**config.mk**
```make
export PLATFORM = asap7
export DESIGN_NAME = eeprom_page_arbiter_flat
export DESIGN_NICKNAME = d
export VERILOG_FILES = /design/src/rtl/eeprom_page_arbiter_if.sv /design/src/rtl/eeprom_page_arbiter.sv /design/src/flat_wrapper.sv
export SDC_FILE = /design/constraint.sdc
export NUM_CORES = 1
export LEC_CHECK = 0
export CELL_PAD_IN_SITES_DETAIL_PLACEMENT = 1
export CELL_PAD_IN_SITES_GLOBAL_PLACEMENT = 1
export CORE_ASPECT_RATIO = 1.25
export CORE_UTILIZATION = 44
export CORNER = TC
export CTS_CLUSTER_SIZE = 12
export DETAILED_ROUTE_END_ITERATION = 8
export DONT_BUFFER_PORTS = 1
export PLACE_DENSITY = 0.77
export SETUP_SLACK_MARGIN = 2.0
export SLEW_MARGIN = 10
export SYNTH_ARGS = -nofsm -noshare
export SYNTH_HDL_FRONTEND = slang
export SYNTH_SLANG_ARGS = --single-unit
```
**constraint.sdc**
```tcl
# times in ps, capacitances in fF
create_clock -name clk -period 420 [get_ports clk]
set_clock_uncertainty 15 [all_clocks]
set_input_delay 21 -clock clk [delete_from_list [all_inputs] [get_ports clk]]
set_output_delay 21 -clock clk [all_outputs]
set_load 3 [all_outputs]
```
**src/rtl/eeprom_page_arbiter_if.sv**
```systemverilog
`timescale 1ns / 1ps
`default_nettype none
// ============================================================================
// eeprom_page_arbiter_if : arbiter <-> I2C EEPROM controller signal bundle
// Rev 1.0
// ============================================================================
interface eeprom_page_arbiter_if;
  logic        i2c_start;
  logic        wr_en;
  logic        rd_en;
  logic [15:0] byte_addr;
  logic [7:0]  wr_data;
  logic [7:0]  index;
  logic        i2c_end;
  logic [7:0]  rd_data;
  logic        ack_4_flag;

  modport master (
    output i2c_start, wr_en, rd_en, byte_addr, wr_data, index,
    input  i2c_end, rd_data, ack_4_flag
  );

  modport slave (
    input  i2c_start, wr_en, rd_en, byte_addr, wr_data, index,
    output i2c_end, rd_data, ack_4_flag
  );
endinterface
`default_nettype wire

```
**src/rtl/eeprom_page_arbiter.sv**
```systemverilog
`timescale 1ns / 1ps
`default_nettype none
// ============================================================================
// eeprom_page_arbiter : round-robin page read/write sequencer for one shared
//                       I2C EEPROM controller, with post-write tWR hold-off
// Rev 1.0
// ============================================================================
module eeprom_page_arbiter #(
  parameter int PAGE_BYTES  = 4,
  parameter int TWR_CYC     = 250000,
  parameter int TIMEOUT_CYC = 2000000
) (
  input  logic                    clk,
  input  logic                    rst,
  input  logic                    req0,
  input  logic                    we0,
  input  logic [15:0]             addr0,
  input  logic [8*PAGE_BYTES-1:0] wdata0,
  output logic                    done0,
  output logic                    err0,
  output logic [8*PAGE_BYTES-1:0] rdata0,
  input  logic                    req1,
  input  logic                    we1,
  input  logic [15:0]             addr1,
  input  logic [8*PAGE_BYTES-1:0] wdata1,
  output logic                    done1,
  output logic                    err1,
  output logic [8*PAGE_BYTES-1:0] rdata1,
  output logic [1:0]              gnt,
  output logic                    busy,
  eeprom_page_arbiter_if.master   bus
);
  localparam int          PW          = 8 * PAGE_BYTES;
  localparam logic [5:0]  c_page_cnt  = 6'(PAGE_BYTES);
  localparam logic [7:0]  c_last_idx  = 8'(PAGE_BYTES - 1);
  localparam logic [15:0] c_addr_mask = 16'(PAGE_BYTES - 1);
  localparam logic [31:0] c_twr_last  = 32'(TWR_CYC - 1);
  localparam logic [31:0] c_to_last   = 32'(TIMEOUT_CYC - 1);

  generate
    if (PAGE_BYTES != 1 && PAGE_BYTES != 2 && PAGE_BYTES != 4 &&
        PAGE_BYTES != 8 && PAGE_BYTES != 16) begin : g_bad_page_bytes
      $error("PAGE_BYTES must be 1, 2, 4, 8 or 16");
    end
  endgenerate

  typedef enum logic [2:0] {
    S_IDLE, S_CHECK, S_START, S_XFER, S_TWR, S_DONE
  } state_t;

  state_t        r_state;
  logic          r_last, r_owner, r_we, r_err;
  logic          r_start, r_wr_en, r_rd_en;
  logic [1:0]    r_gnt;
  logic [15:0]   r_addr;
  logic [PW-1:0] r_page, r_rbuf, w_rbuf_next;
  logic [7:0]    r_index, w_wr_byte;
  logic [5:0]    r_cnt, w_cnt_next;
  logic [31:0]   r_tmr;
  logic          w_pick1, w_take, w_overrun, w_short, w_err_next;

  // Port 1 wins only when port 0 is idle or port 0 was served last.
  assign w_pick1 = req1 && (!req0 || !r_last);

  // A strobe is accepted until a full page has been counted; later ones are overruns.
  assign w_take     = bus.ack_4_flag && (r_cnt < c_page_cnt);
  assign w_overrun  = bus.ack_4_flag && !(r_cnt < c_page_cnt);
  assign w_cnt_next = r_cnt + 6'(w_take);
  assign w_short    = bus.i2c_end && (w_cnt_next < c_page_cnt);
  assign w_err_next = r_err | w_overrun | w_short;

  always_comb begin
    w_rbuf_next = r_rbuf;
    w_wr_byte   = 8'd0;
    for (int k = 0; k < PAGE_BYTES; k++) begin
      if (r_index == 8'(k)) begin
        w_wr_byte = r_page[8*k +: 8];
        if (w_take && !r_we) w_rbuf_next[8*k +: 8] = bus.rd_data;
      end
    end
  end

  always_ff @(posedge clk) begin
    if (rst) begin
      r_state  <= S_IDLE;
      r_last   <= 1'b1;
      r_owner  <= 1'b0;
      r_we     <= 1'b0;
      r_err    <= 1'b0;
      r_start  <= 1'b0;
      r_wr_en  <= 1'b0;
      r_rd_en  <= 1'b0;
      r_gnt    <= 2'b00;
      r_addr   <= 16'd0;
      r_page   <= '0;
      r_rbuf   <= '0;
      r_index  <= 8'd0;
      r_cnt    <= 6'd0;
      r_tmr    <= 32'd0;
      rdata0   <= '0;
      rdata1   <= '0;
    end else begin
      r_start <= 1'b0;
      case (r_state)
        S_IDLE: begin
          if (req0 || req1) begin
            r_owner <= w_pick1;
            r_last  <= w_pick1;
            r_gnt   <= w_pick1 ? 2'b10 : 2'b01;
            r_we    <= w_pick1 ? we1 : we0;
            r_addr  <= w_pick1 ? addr1 : addr0;
            r_page  <= w_pick1 ? wdata1 : wdata0;
            r_index <= 8'd0;
            r_cnt   <= 6'd0;
            r_err   <= 1'b0;
            r_tmr   <= 32'd0;
            r_state <= S_CHECK;
          end
        end
        S_CHECK: begin
          // Page writes must not straddle a page boundary.
          if (r_we && ((r_addr & c_addr_mask) != 16'd0)) begin
            r_err   <= 1'b1;
            r_state <= S_DONE;
          end else begin
            r_start <= 1'b1;
            r_wr_en <= r_we;
            r_rd_en <= !r_we;
            r_state <= S_START;
          end
        end
        S_START: begin
          r_tmr   <= 32'd0;
          r_state <= S_XFER;
        end
        S_XFER: begin
          r_rbuf <= w_rbuf_next;
          r_err  <= w_err_next;
          if (w_take) begin
            r_cnt <= w_cnt_next;
            if (r_index < c_last_idx) r_index <= r_index + 8'd1;
          end
          if (bus.i2c_end) begin
            r_wr_en <= 1'b0;
            r_rd_en <= 1'b0;
            r_tmr   <= 32'd0;
            if (r_we) begin
              r_state <= S_TWR;
            end else begin
              r_state <= S_DONE;
              if (!w_err_next) begin
                if (r_owner) rdata1 <= w_rbuf_next;
                else         rdata0 <= w_rbuf_next;
              end
            end
          end else if (r_tmr == c_to_last) begin
            r_err   <= 1'b1;
            r_wr_en <= 1'b0;
            r_rd_en <= 1'b0;
            r_state <= S_DONE;
          end else begin
            r_tmr <= r_tmr + 32'd1;
          end
        end
        S_TWR: begin
          if (r_tmr == c_twr_last) r_state <= S_DONE;
          else                     r_tmr   <= r_tmr + 32'd1;
        end
        S_DONE: begin
          r_gnt   <= 2'b00;
          r_index <= 8'd0;
          r_state <= S_IDLE;
        end
        default: r_state <= S_IDLE;
      endcase
    end
  end

  // Done lines track the one-cycle DONE state so the requester can drop req right after.
  assign done0 = (r_state == S_DONE) && !r_owner;
  assign done1 = (r_state == S_DONE) && r_owner;
  assign err0  = done0 && r_err;
  assign err1  = done1 && r_err;
  assign gnt   = r_gnt;
  assign busy  = (r_state != S_IDLE);

  assign bus.i2c_start = r_start;
  assign bus.wr_en     = r_wr_en;
  assign bus.rd_en     = r_rd_en;
  assign bus.byte_addr = r_addr;
  assign bus.index     = r_index;
  assign bus.wr_data   = w_wr_byte;
endmodule
`default_nettype wire

```
**src/flat_wrapper.sv**
```systemverilog
// flat-port wrapper written by rule: the top's interface ports become plain ports
module eeprom_page_arbiter_flat 
#(
  parameter int PAGE_BYTES  = 4,
  parameter int TWR_CYC     = 250000,
  parameter int TIMEOUT_CYC = 2000000
)
  (clk, rst, req0, we0, addr0, wdata0, done0, err0, rdata0, req1, we1, addr1, wdata1, done1, err1, rdata1, gnt, busy, bus_i2c_start, bus_wr_en, bus_rd_en, bus_byte_addr, bus_wr_data, bus_index, bus_i2c_end, bus_rd_data, bus_ack_4_flag);
  eeprom_page_arbiter_if bus_i ();
  input  logic clk;
  input  logic rst;
  input  logic req0;
  input  logic we0;
  input  logic [15:0] addr0;
  input  logic [8*PAGE_BYTES-1:0] wdata0;
  output logic done0;
  output logic err0;
  output logic [8*PAGE_BYTES-1:0] rdata0;
  input  logic req1;
  input  logic we1;
  input  logic [15:0] addr1;
  input  logic [8*PAGE_BYTES-1:0] wdata1;
  output logic done1;
  output logic err1;
  output logic [8*PAGE_BYTES-1:0] rdata1;
  output logic [1:0] gnt;
  output logic busy;
  output wire logic [$bits(bus_i.i2c_start)-1:0] bus_i2c_start;
  output wire logic [$bits(bus_i.wr_en)-1:0] bus_wr_en;
  output wire logic [$bits(bus_i.rd_en)-1:0] bus_rd_en;
  output wire logic [$bits(bus_i.byte_addr)-1:0] bus_byte_addr;
  output wire logic [$bits(bus_i.wr_data)-1:0] bus_wr_data;
  output wire logic [$bits(bus_i.index)-1:0] bus_index;
  input wire logic [$bits(bus_i.i2c_end)-1:0] bus_i2c_end;
  input wire logic [$bits(bus_i.rd_data)-1:0] bus_rd_data;
  input wire logic [$bits(bus_i.ack_4_flag)-1:0] bus_ack_4_flag;
  assign bus_i2c_start = bus_i.i2c_start;
  assign bus_wr_en = bus_i.wr_en;
  assign bus_rd_en = bus_i.rd_en;
  assign bus_byte_addr = bus_i.byte_addr;
  assign bus_wr_data = bus_i.wr_data;
  assign bus_index = bus_i.index;
  assign bus_i.i2c_end = bus_i2c_end;
  assign bus_i.rd_data = bus_rd_data;
  assign bus_i.ack_4_flag = bus_ack_4_flag;
  eeprom_page_arbiter #(.PAGE_BYTES(PAGE_BYTES), .TWR_CYC(TWR_CYC), .TIMEOUT_CYC(TIMEOUT_CYC)) u_core (.clk(clk), .rst(rst), .req0(req0), .we0(we0), .addr0(addr0), .wdata0(wdata0), .done0(done0), .err0(err0), .rdata0(rdata0), .req1(req1), .we1(we1), .addr1(addr1), .wdata1(wdata1), .done1(done1), .err1(err1), .rdata1(rdata1), .gnt(gnt), .busy(busy), .bus(bus_i));
endmodule
```
==> results_dict.tcl, run 1 <==
set metrics [dict create \
    fin_nets 1551 \
    grt_overflow_total 0 \
    crit_fanout 24 \
    port_buffers 0 \
    place.gp.congestion 0.569 \
    synth_cell_types 31 \
    rows 74 \
    hpwl_um 2230 \
    worstSetupPathType "reg -> reg" \
    mostFrequentLayoutCells "BUFx2 (322), DFFHQNx1 (202), NAND2x1 (182)" \
    m4_length_um 433 \
    finalPower_mw 1.92 \
    diodes 0 \
    htreeDepth 1 \
    clk_pin_slew_worst_paths_ps 18 \
    first_pass_iters 4 \
    wl_m3_um 2190 \
    clock-sinks 202 \
    grt_use_total 0.112 \
    ios 218 \
    fmax_mhz 2390 \
    crit_path_frequent_cell "BUFx2" \
    clock_path_buffers 3 \
    end_kind "flip-flop" \
    cp_data_required_time_ps 494 \
    wl_m2_um 1410 \
    crit_path_max_incr_delay_ps 82 \
    worstSetupStartpointType "flip-flop" \
    crit_slowest_cell "DFFHQNx1" \
    layout_commonest_cell "BUFx2" \
    initialDrtViolationCount 321 \
    syn_inst 1161 \
    timing.hold.ws_ps 3.92 \
    crit_arrival_ps 493 \
    drv_cap 0 \
    drc_errors 0 \
    yosysWarnings 1 \
    grt_pass1_vias 10900 \
    status "complete, no violations" \
    hold_violations 0 \
    powerDensity_mw_per_mm2 11100 \
    slew_headroom 0.323 \
    setup_viol 0 \
    drv_slew 0 \
    cts_tree "done" \
    root_buffer "BUFx4" \
    clock_latency_ps 100 \
    worstMarginPinSlew_ps 216 \
    avgViaCountPerCell 7.49 \
    floorplan.core_area_um2 322 \
    grt_max_degree 94 \
    drive_gt1_frac 0.483 \
    finalCritPeriodShare 0.997 \
    routed-via-count 12000 \
    areaGrowthSynthToFinish_pct 20.3 \
    grt_pass1_wl_um 5840 \
    syn_nets 1273 \
    cp_cell_sequence "AND3x1, INVx1, AO21x2, BUFx6f, OR3x1, BUFx2, OA211x2, BUFx2" \
    synth-seq-cells 202 \
    die-height_um 22.2 \
    postRouteAntennaNets 0 \
    wl_per_cell_um 2.63 \
    post_synth.cell_area_avg_um2 0.124 \
    cts_inserted_buffers 24 \
    min_path_type "in -> reg" \
    start_util 0.447 \
    wl_um 4210 \
    fin_crit_ps 419 \
    dieWidth_um 18.2 \
    seq_area_frac_synth 0.410 \
    syn_area_um2 144 \
    vdd.ir_drop.worst_v 0.00433 \
    dieArea_um2 403 \
    leakage_nw 163 \
]
## final timing paths
path / cells after the start / slack (ps) / to / from
setup / recovery: 8 / 1 / u_core.bus.byte_addr[5] / u_core.r_state[1]
hold / removal: 5 / 4 / u_core.rdata0[30] / bus_i2c_end
setup reg to reg: 8 / 1 / u_core.bus.byte_addr[5] / u_core.r_state[1]
hold reg to reg: 1 / 40 / u_core.r_cnt[5] / u_core.r_cnt[5]
## final cells by class
cell class | count | area, um2
Multi-Input combinational cell | 731 | 72.3
Tap cell | 148 | 4.32
Timing Repair Buffer | 337 | 25.2
Clock inverter | 1 | 0.0729
Inverter | 143 | 6.28
Fill cell | 2307 | 149
Sequential cell | 202 | 58.9
Clock buffer | 40 | 5.69
## report_power, final
group	total [mW]	leakage (nW)	internal (mW)	switching [mW]
combinational	0.702	111	0.337	0.365
sequential	0.766	44.7	0.710	0.0560
clock	0.457	7.39	0.245	0.212
## Yosys cell counts
cell | number | area share
BUFx2 | 84 | 0.043
AND5x1 | 3 | 0.0024
AND4x1 | 6 | 0.0043
NAND3x1 | 4 | 0.0045
AOI21x1 | 15 | 0.012
AO32x1 | 1 | 0.00081
INVx1 | 143 | 0.044
OA21x2 | 50 | 0.036
AO21x2 | 1 | 0.00071
NAND2x1 | 182 | 0.11
XOR2x2 | 3 | 0.0034
OR4x1 | 16 | 0.011
OR2x2 | 11 | 0.0067
OAI21x1 | 10 | 0.0081
BUFx3 | 1 | 0.00061
OA33x2 | 1 | 0.0010
OR5x1 | 10 | 0.0081
AOI211x1 | 2 | 0.0024
AND2x2 | 92 | 0.056
OR3x1 | 54 | 0.033
DFFHQNx1 | 202 | 0.41
NOR2x1 | 24 | 0.015
AO21x1 | 46 | 0.028
AO221x1 | 5 | 0.0051
OR3x2 | 1 | 0.00071
OA211x2 | 158 | 0.13
OR4x2 | 1 | 0.00081
AND3x1 | 31 | 0.019
XNOR2x2 | 2 | 0.0022
AO22x1 | 1 | 0.00091
NOR3x2 | 1 | 0.0020
## critical path: cells and delay by family (launching register included)
kind	cells	cell delay (ps)
buffers and inverters	4	123
AOI/OAI and AO/OA	2	88
DFF	1	82
and+or+nand+nor	2	91
## metal layers
metal | vias up | track usage
M3 | 829 | 0.244
M5 | 2 | 0.0298
M1 | 4465 | -
M7 | - | 0
M6 | 0 | 0
M4 | 170 | 0.0370
M2 | 6538 | 0.230
## flip-flops by register name, indices dropped and copies added (netlist names), 2 cells and up
| name | flops |
|---|---|
| u_core.rdata1 | 32 |
| u_core.bus.index | 8 |
| u_core.r_cnt | 6 |
| u_core.r_rbuf | 32 |
| u_core.r_page | 32 |
| u_core.gnt | 2 |
| u_core.rdata0 | 32 |
| u_core.r_tmr | 32 |
| u_core.r_state | 3 |
| u_core.bus.byte_addr | 16 |
## stage by stage
step                instance area [um2]  setup slack (ps)  instances  setup TNS, ps   util
CTS                                 168              17.5       1544              0  0.524
finish                              173              1.16       1602              0  0.537
detailed placement                  144              27.9       1244              0  0.447
floorplan                           144              43.4       1161              0      -
global route                        173             -7.22       1602          -8.17  0.537
global placement                    144              31.4       1244              0  0.447
## cells by family (layout without fill, tap and decap cells)
kind of cell           after synthesis  in the layout  synth area share
flip-flops                         202            202             0.410
AO/OA/AOI/OAI                      290            290             0.223
buffers and inverters              228            521            0.0868
AND/OR/NAND/NOR                    436            436             0.274
XOR/XNOR                             5              5           0.00558
## what timing repair did
action                                 CTS  global route
hold buffers                           259            58
setup buffers                            0             0
endpoints found under the hold margin  202            43
setup endpoints to repair                0             6
gates resized for setup                  0             1
Note: power is estimated with default switching activity, not from simulation.
==> inputs of run 2 (changes only) <==
CTS_BUF_LIST = BUFx4_ASAP7_75t_R   (was unset)
CTS_CLUSTER_DIAMETER = 15   (was unset)
==> run 2 against run 1 <==
  * Combinational power shrank 0.6%
  * Largest power group unchanged
  * Routed wire length shrank 2.1%
  * Power fell by 10%
  * Sequential power shrank 0.7%
  * Maximum frequency increased by 1.3%
  * Non-clock buffer count is 3 lower
==> results_dict.tcl, run 2 (same netlist as run 1, synthesis figures left out) <==
set metrics [dict create \
    drv_slew 0 \
    clock_latency_ps 93 \
    fmax_mhz 2420 \
    clkPwrFrac 0.157 \
    cts_inserted_buffers 20 \
    cp_data_required_time_ps 493 \
    die-height_um 22.2 \
    regArea_um2 58.9 \
    dieArea_um2 403 \
    layout_commonest_cell "BUFx2" \
    hpwl_um 2230 \
    cp_cell_sequence "AND3x1, INVx1, AO21x2, BUFx6f, OR3x1, BUFx2, OA211x2, BUFx2" \
    min_path_type "in -> reg" \
    root_buffer "BUFx4" \
    hold_violations 0 \
    slew_headroom 0.328 \
    status "complete, no violations" \
    crit_path_frequent_cell "BUFx2" \
    grt_use_total 0.111 \
    clock-sinks 202 \
    netSwitchingFraction 0.346 \
    initialDrtViolationCount 246 \
    ios 218 \
    setup_viol 0 \
    p_comb_frac 0.403 \
    postRouteAntennaNets 0 \
    place.gp.congestion 0.569 \
    cts_tree "done" \
    drive_gt1_frac 0.475 \
    fin_ws_ps 6.35 \
    drv_cap 0 \
    fin_crit_ps 414 \
    multi_input_area_um2 72.3 \
    leakage_nw 157 \
    fillers 2295 \
    vdd.ir_drop.worst_v 0.00342 \
    grt_pass1_wl_um 5760 \
    clock_path_buffers 3 \
    areaGrowthSynthToFinish_pct 17.7 \
    grt_max_degree 94 \
    dieWidth_um 18.2 \
    diodes 0 \
    wl_um 4120 \
    worstSetupPathType "reg -> reg" \
    fin_nets 1544 \
    p_seq_frac 0.440 \
    grt_overflow_total 0 \
    crit_path_max_incr_delay_ps 84 \
    mostFrequentLayoutCells "BUFx2 (314), DFFHQNx1 (202), NAND2x1 (182)" \
    crit_fanout 24 \
    avgViaCountPerCell 7.39 \
    start_util 0.447 \
    grt_pass1_vias 10900 \
    switchingPower_mw 0.599 \
    end_kind "flip-flop" \
    post-place-ws_ps 27.9 \
    worstMarginPinSlew_ps 215 \
    p_int_mw 1.13 \
    crit_arrival_ps 487 \
    htreeDepth 1 \
    port_buffers 0 \
    first_pass_iters 4 \
    rsz0062_at_grt "false" \
    floorplan.core_area_um2 322 \
    powerDensity_mw_per_mm2 10200 \
    tns_ps 0 \
    finalCritPeriodShare 0.985 \
    rows 74 \
    wl_per_cell_um 2.61 \
    crit_slowest_cell "DFFHQNx1" \
    worstSetupStartpointType "flip-flop" \
    clk_pin_slew_worst_paths_ps 26 \
    routed-via-count 11700 \
    drc_errors 0 \
]
==> run 2: power by group through the flow <==
stage / Combinational, mW / Sequential (mW) / Clock [mW]
final: 0.698 / 0.761 / 0.272
after global routing: 0.722 / 0.764 / 0.290
after CTS: 0.653 / 0.753 / 0.273
after detailed placement: 0.529 / 0.779 / 0
after global placement: 0.524 / 0.777 / 0
after floorplan: 0.487 / 0.771 / 0
==> run 2: routing by layer <==
layer	track usage	routed length, um	vias up
M1	-	-	4436
M2	0.226	1390	6343
M3	0.243	2180	740
M4	0.0385	389	150
M5	0.0299	165	0
M6	0	0	0
M7	0	0	-
==> run 2: worst paths after layout <==
path	startpoint	end	slack [ps]	cells past startpoint
max	u_core.r_state[1]	u_core.bus.byte_addr[0]	6	8
min	addr0[6]	u_core.bus.byte_addr[6]	4	5
max reg2reg	u_core.r_state[1]	u_core.bus.byte_addr[0]	6	8
min reg2reg	u_core.r_cnt[5]	u_core.r_cnt[5]	40	1
==> run 2: cell type report <==
class,count,share of cell area
Clock inverter,1,0.000345
Clock buffer,21,0.0127
Timing Repair Buffer,334,0.148
Multi-Input combinational cell,731,0.428
Inverter,143,0.0372
Tap cell,148,0.0255
Sequential cell,202,0.349
==> run 2: what timing repair did <==
item / CTS / global route
hold buffers: 254 / 60
setup buffers: 0 / 0
endpoints found under the setup margin: 0 / 1
resized for setup: 0 / 1
endpoints found under the hold margin: 202 / 44
==> run 2: per-stage QoR <==
stage          area (um2)  hold WS (ps)  instances  utilization  total power, mW
6_report              169          3.67       1580        0.525             1.73
5_1_grt               169         -3.09       1580        0.525             1.78
4_1_cts               165         -10.5       1520        0.512             1.68
3_5_place_dp          144          5.49       1244        0.447             1.31
3_3_place_gp          144          4.37       1244        0.447             1.30
2_1_floorplan         144          31.8       1161            -             1.26
==> run 2: critical path: cells and delay by family (launching register included) <==
kind                   cells  cell delay, ps
DFF                        1              84
buffers and inverters      4             120
and+or+nand+nor            2              90
AOI/OAI and AO/OA          2              88
